[src/rtl/inst_queue_pkg.sv]
// Shared constants, entry layout and small helpers for the fetch-to-decode
// instruction queue.
package inst_queue_pkg;

  localparam int RV32_INST_WIDTH = 32;
  localparam int INSTQ_DEPTH     = 8;
  localparam int INSTQ_PTR_W     = $clog2(INSTQ_DEPTH);
  localparam int INSTQ_CNT_W     = INSTQ_PTR_W + 1;
  localparam int INSTQ_ENTRY_W   = RV32_INST_WIDTH + 32;

  typedef struct packed {
    logic [RV32_INST_WIDTH-1:0] inst;
    logic [31:0]                pc;
  } instq_entry_t;

  function automatic logic [1:0] popcount2(input logic [1:0] mask);
    return {1'b0, mask[0]} + {1'b0, mask[1]};
  endfunction

endpackage

[src/rtl/inst_queue_ram.sv]
// DEPTH-entry flop array with two write ports and two asynchronous read
// ports. The queue guarantees the two write addresses never collide.
module inst_queue_ram
  import inst_queue_pkg::*;
#(
  parameter int DEPTH = INSTQ_DEPTH,
  parameter int PTR_W = $clog2(DEPTH)
) (
  input  logic                     i_clk,
  input  logic                     i_rst,
  input  logic [1:0]               i_we,
  input  logic [PTR_W-1:0]         i_waddr0,
  input  logic [PTR_W-1:0]         i_waddr1,
  input  logic [INSTQ_ENTRY_W-1:0] i_wdata0,
  input  logic [INSTQ_ENTRY_W-1:0] i_wdata1,
  input  logic [PTR_W-1:0]         i_raddr0,
  input  logic [PTR_W-1:0]         i_raddr1,
  output logic [INSTQ_ENTRY_W-1:0] o_rdata0,
  output logic [INSTQ_ENTRY_W-1:0] o_rdata1
);

  logic [INSTQ_ENTRY_W-1:0] mem [DEPTH];

  // NOTE: the array is reset on purpose so masked or stale entries read as
  // zero after reset; that costs a reset net on every storage flop.
  always_ff @(posedge i_clk or posedge i_rst) begin
    if (i_rst) begin
      for (int i = 0; i < DEPTH; i++) mem[i] <= '0;
    end else begin
      if (i_we[0]) mem[i_waddr0] <= i_wdata0;
      if (i_we[1]) mem[i_waddr1] <= i_wdata1;
    end
  end

  assign o_rdata0 = mem[i_raddr0];
  assign o_rdata1 = mem[i_raddr1];

endmodule

[src/rtl/inst_queue.sv]
// Two-wide in-order instruction queue between fetch and decode. Pointer,
// occupancy and ready/valid logic live here; storage is inst_queue_ram.
module inst_queue
  import inst_queue_pkg::*;
#(
  parameter int DEPTH = INSTQ_DEPTH,
  parameter int PTR_W = $clog2(DEPTH),
  parameter int CNT_W = PTR_W + 1
) (
  input  logic             i_clk,
  input  logic             i_rst,
  input  logic             i_flush,
  input  logic [1:0]       i_fetch_vld,
  input  logic [31:0]      i_fetch_inst0,
  input  logic [31:0]      i_fetch_inst1,
  input  logic [31:0]      i_fetch_pc0,
  input  logic [31:0]      i_fetch_pc1,
  output logic             o_fetch_rdy,
  output logic [1:0]       o_dec_vld,
  output logic [31:0]      o_dec_inst0,
  output logic [31:0]      o_dec_inst1,
  output logic [31:0]      o_dec_pc0,
  output logic [31:0]      o_dec_pc1,
  input  logic [1:0]       i_dec_take,
  output logic [CNT_W-1:0] o_count
);

  if (DEPTH < 4 || (DEPTH & (DEPTH - 1)) != 0) begin : g_depth_check
    $error("inst_queue: DEPTH must be a power of two and at least 4");
  end

  logic [PTR_W-1:0] head_q, head_d;
  logic [PTR_W-1:0] tail_q, tail_d;
  logic [CNT_W-1:0] count_q, count_d;

  logic             fetch_rdy;
  logic [1:0]       dec_vld;
  logic [1:0]       enq_we;
  logic [1:0]       deq_mask;
  logic [1:0]       n_enq;
  logic [1:0]       n_deq;

  logic [INSTQ_ENTRY_W-1:0] rdata0, rdata1;
  instq_entry_t             rd_entry0, rd_entry1;

  // Status comes from registered occupancy only, so a dequeue in the current
  // cycle cannot open the fetch gate until the next cycle.
  assign fetch_rdy = (count_q <= CNT_W'(DEPTH - 2));
  assign dec_vld   = {count_q >= CNT_W'(2), count_q != '0};

  // NOTE: every signal written here gets a default first, so no path through
  // the block can leave a value held and infer a latch.
  always_comb begin
    enq_we = 2'b00;
    if (fetch_rdy && !i_flush) begin
      unique case (i_fetch_vld)
        2'b01:   enq_we = 2'b01;
        2'b11:   enq_we = 2'b11;
        default: enq_we = 2'b00;
      endcase
    end
  end

  assign deq_mask = i_dec_take & dec_vld;
  assign n_enq    = popcount2(enq_we);
  assign n_deq    = popcount2(deq_mask);

  always_comb begin
    head_d  = head_q + PTR_W'(n_deq);
    tail_d  = tail_q + PTR_W'(n_enq);
    count_d = count_q + CNT_W'(n_enq) - CNT_W'(n_deq);
    if (i_flush) begin
      head_d  = '0;
      tail_d  = '0;
      count_d = '0;
    end
  end

  // NOTE: state registers use non-blocking assignments so every flop samples
  // the pre-edge values regardless of statement order.
  always_ff @(posedge i_clk or posedge i_rst) begin
    if (i_rst) begin
      head_q  <= '0;
      tail_q  <= '0;
      count_q <= '0;
    end else begin
      head_q  <= head_d;
      tail_q  <= tail_d;
      count_q <= count_d;
    end
  end

  // Pointer arithmetic is modulo DEPTH by width, so slot1 wraps to entry 0
  // independently of slot0.
  inst_queue_ram #(
    .DEPTH (DEPTH),
    .PTR_W (PTR_W)
  ) u_ram (
    .i_clk    (i_clk),
    .i_rst    (i_rst),
    .i_we     (enq_we),
    .i_waddr0 (tail_q),
    .i_waddr1 (tail_q + PTR_W'(1)),
    .i_wdata0 ({i_fetch_inst0, i_fetch_pc0}),
    .i_wdata1 ({i_fetch_inst1, i_fetch_pc1}),
    .i_raddr0 (head_q),
    .i_raddr1 (head_q + PTR_W'(1)),
    .o_rdata0 (rdata0),
    .o_rdata1 (rdata1)
  );

  assign rd_entry0 = rdata0;
  assign rd_entry1 = rdata1;

  // Masked lanes drive zero, which decodes as illegal downstream.
  assign o_dec_inst0 = dec_vld[0] ? rd_entry0.inst : '0;
  assign o_dec_pc0   = dec_vld[0] ? rd_entry0.pc   : '0;
  assign o_dec_inst1 = dec_vld[1] ? rd_entry1.inst : '0;
  assign o_dec_pc1   = dec_vld[1] ? rd_entry1.pc   : '0;

  assign o_fetch_rdy = fetch_rdy;
  assign o_dec_vld   = dec_vld;
  assign o_count     = count_q;

  fetch_vld_legal: assert property (
    @(posedge i_clk) disable iff (i_rst) i_fetch_vld != 2'b10
  );

endmodule
[config.mk]
export PLATFORM = asap7
export DESIGN_NAME = inst_queue
export DESIGN_NICKNAME = d
export VERILOG_FILES = /design/src/rtl/inst_queue_pkg.sv /design/src/rtl/inst_queue_ram.sv /design/src/rtl/inst_queue.sv
export SDC_FILE = /design/constraint.sdc
export NUM_CORES = 2
export LEC_CHECK = 0
export ABC_CLOCK_PERIOD_IN_PS = 1380
export BUFFER_PORTS_ARGS = -buffer_cell BUFx2_ASAP7_75t_R
export CAP_MARGIN = 20
export CORE_ASPECT_RATIO = 0.5
export CORE_UTILIZATION = 40
export CORNER = BC
export CTS_CLUSTER_SIZE = 25
export DETAILED_ROUTE_END_ITERATION = 10
export SYNTH_ARGS = -nofsm -noshare
export SYNTH_HDL_FRONTEND = slang
export SYNTH_HIERARCHICAL = 1
export SYNTH_MINIMUM_KEEP_SIZE = 0
export SYNTH_SLANG_ARGS = --single-unit
[constraint.sdc]
# times in ps, capacitances in fF
create_clock -name i_clk -period 1380 [get_ports i_clk]
set_input_delay 414 -clock i_clk [delete_from_list [all_inputs] [get_ports i_clk]]
set_output_delay 414 -clock i_clk [all_outputs]
set_load 10 [all_outputs]
==> flow_summary.ini <==
[run_status]
outcome = finished with violations
violations = max-slew violations

[synthesis]
synth-simple-area-share_pct = 22.52
synth_area_leaders = DFFASRHQNx1 33%, OA211x2 11%, NAND2x1 8.5%
synth_comb_area_leader = compound AO/OA/AOI/OAI gates
synth_cells = 4838
yosysSeqAreaShare_pct = 32.94
syn_area_um2 = 600.7
synthArstFlopShare_pct = 100.0
synth_fa_ha_area_share_pct = 0.1456
synth_cell_type_count = 33
synth.most_common_cell = NAND2x1
synth-seq-cells = 522
synth_compound_area_share_pct = 33.32
synth_xor_area_share_pct = 0.2961
synth_flop_cell = DFFASRHQNx1
yosysTopAreaCell = DFFASRHQNx1
ys_warn_count = 33
netlist_top_cells_count = 584 x NAND2x1, 578 x OA211x2, 522 x DFFASRHQNx1
yosys.area.top_type_share_pct = 32.94
syn-mean-instance-area_um2 = 0.1242

[cells_and_area]
fin_nets = 5308
fin_cells = 5496
multiInputGateArea_um2 = 338.9
final_area_um2 = 632.5
fillers = 7594
drive_gt1_share_pct = 30.96
ff_latch_area_um2 = 197.9
syn_to_final_growth_pct = 5.283
antenna_cells = 0

[die]
die_x_um = 56.81
num_rows = 101
io_pins = 270
start_util_pct = 40.23
die_h_um = 29.40
core_area_mm2 = 0.001493
fp.dieArea_mm2 = 0.001670

[route]
viasPerCell = 9.888
vias = 54350
ant_nets = 0
drt_wl_total_mm = 21.36
drtIter0Drc = 1748
post_drt_wl_per_cell_um = 3.887
drc = 0
drtPass1Iterations = 5

[placed_design]
dp_cells = 5443
dp.final_hpwl_mm = 11.68
io_buffers = 269
placed_cell_area_um2 = 616.6
gp_congestion = 0.5764

[sta]
timing.final.hold_violations = 0
finalSetupViolCount = 0
maxSlewHeadroom_pct = -17.74
post-route-period-util_pct = 80.91
fin_skew_ps = 8.670
fmax_mhz = 895.6
grt_setup_unrepaired = no
worst_pin_slew_ps = 376.8
drv_slew = 37
setup_tns_ps = 0
layout_min_cycle_time_ps = 1117

[worst_setup_path]
startpoint_type = flip-flop
critical_path_class = reg -> out
worstPathRequired_ps = 966
end_kind = output pin
path_max_fanout = 91
worstPathArrival_ps = 703

[power]
power_density_mw_per_mm2 = 6777
vdd_drop_max_mv = 3.527
p_leak_uw = 0.3489

[cts]
clk_latency_ps = 74
tritoncts = built
cts.clk_slew.worst_paths_ps = 18
ctsHoldBuffers = 0
cts_resized = 0
cts.sinks = 522
cts_setup_buffers = 0
numCtsBuffers = 28
cts_buffer_depth = 3
h-tree-depth = 1
clockRootBuffer = BUFx16f

[hold_path]
hold_class = reg -> reg

[global_routing]
grt_start_max_net_pins = 138
overflow = 0
grt_pass1_vias = 46380
track_usage_pct = 14.60
grt_pass1_wl_mm = 29.82

[run]
drv_cap = 0
final cells by class:
type                       count  area share (%)
multi-input combinational   3279           53.58
sequential                   522           31.29
timing repair buffer         337           4.318
tie                          522           3.610
inverter                     480           3.384
clock buffer                  39           2.208
tap                          305           1.406
clock inverter                12          0.2052
logic make-up (layout without fill, tap and decap cells):
family / Yosys count / count (layout)
AOI/OAI and AO/OA: 1805 / 1805
xor gates and xnor gates: 11 / 11
adders and majority gates: 5 / 5
buffers and inverters: 1035 / 868
DFF: 522 / 522
other: 2 / 522
and+or+nand+nor: 1458 / 1458
worst max-delay path, cell delays in order (launching register included):
cell,delay (ps)
DFFASRHQNx1,52
INVx3,46
BUFx6f,37
BUFx3,81
BUFx6f,38
OA211x2,75
OR3x1,24
OA21x2,15
AND2x2,15
BUFx2,25
power by group:
| part | internal [µW] | switching (µW) |
|---|---|---|
| Sequential | 806 | 160 |
| Clock | 310 | 229 |
| Combinational | 1270 | 1510 |
| Total | 2380 | 1900 |
registers in the layout, indices dropped and copies added (netlist names):
name       flops
tail_q         3
u_ram/mem    512
o_count        4
head_q         3
stage by stage:
stage	utilization, %	power [µW]	worst slack [ps]	hold slack (ps)
5_1_grt	42.36	4380	292.5	55.86
2_1_floorplan	-	3336	475.4	52.82
4_1_cts	42.31	4243	391.1	54.67
3_5_place_dp	41.29	3713	470.4	54.07
6_report	42.36	4287	263.4	54.69
3_3_place_gp	41.27	3695	481.4	53.97
layer usage:
metal	vias up	wire length, µm	global-route usage, %
M7	-	5	0.03673
M6	2	1	0
M3	5919	10270	29.98
M4	711	3302	3.525
M5	8	841	3.351
M2	30190	6940	34.39
M1	17520	-	-
placed cells by master (no fill, tap or decap), types with 4 or more instances in the layout:
cell type and instances:
AND4x1 258, AND2x2 139, AOI21x1 258, BUFx6f 18
BUFx2 273, NAND2x1 579, BUFx12 5, XOR2x2 4
INVx1 463, OA21x2 453, BUFx24 26, OR3x1 131
INVx3 11, AO221x1 192, AO21x1 322, NAND2x2 6
BUFx16f 6, INVx2 9, XNOR2x2 6, INVx4 4
NOR2x1 133, AND3x1 67, DFFASRHQNx1 522, TIEHIx1 522
BUFx3 47, OR5x1 128, OA211x2 578
final timing paths:
check	startpoint	end	slack [ps]	depth (start not counted)
worst max-delay path	head_q[0]	o_dec_pc0[5]	263	9
worst min-delay path	u_ram/mem[242]	u_ram/mem[242]	55	2
worst max register to register	o_count[0]	u_ram/mem[268]	816	8
worst min register to register	u_ram/mem[242]	u_ram/mem[242]	55	2
max in group asynchronous	i_rst	u_ram/mem[137]	749	4
min in group asynchronous	i_rst	o_count[0]	359	2
Note: power is estimated with default switching activity, not from simulation.
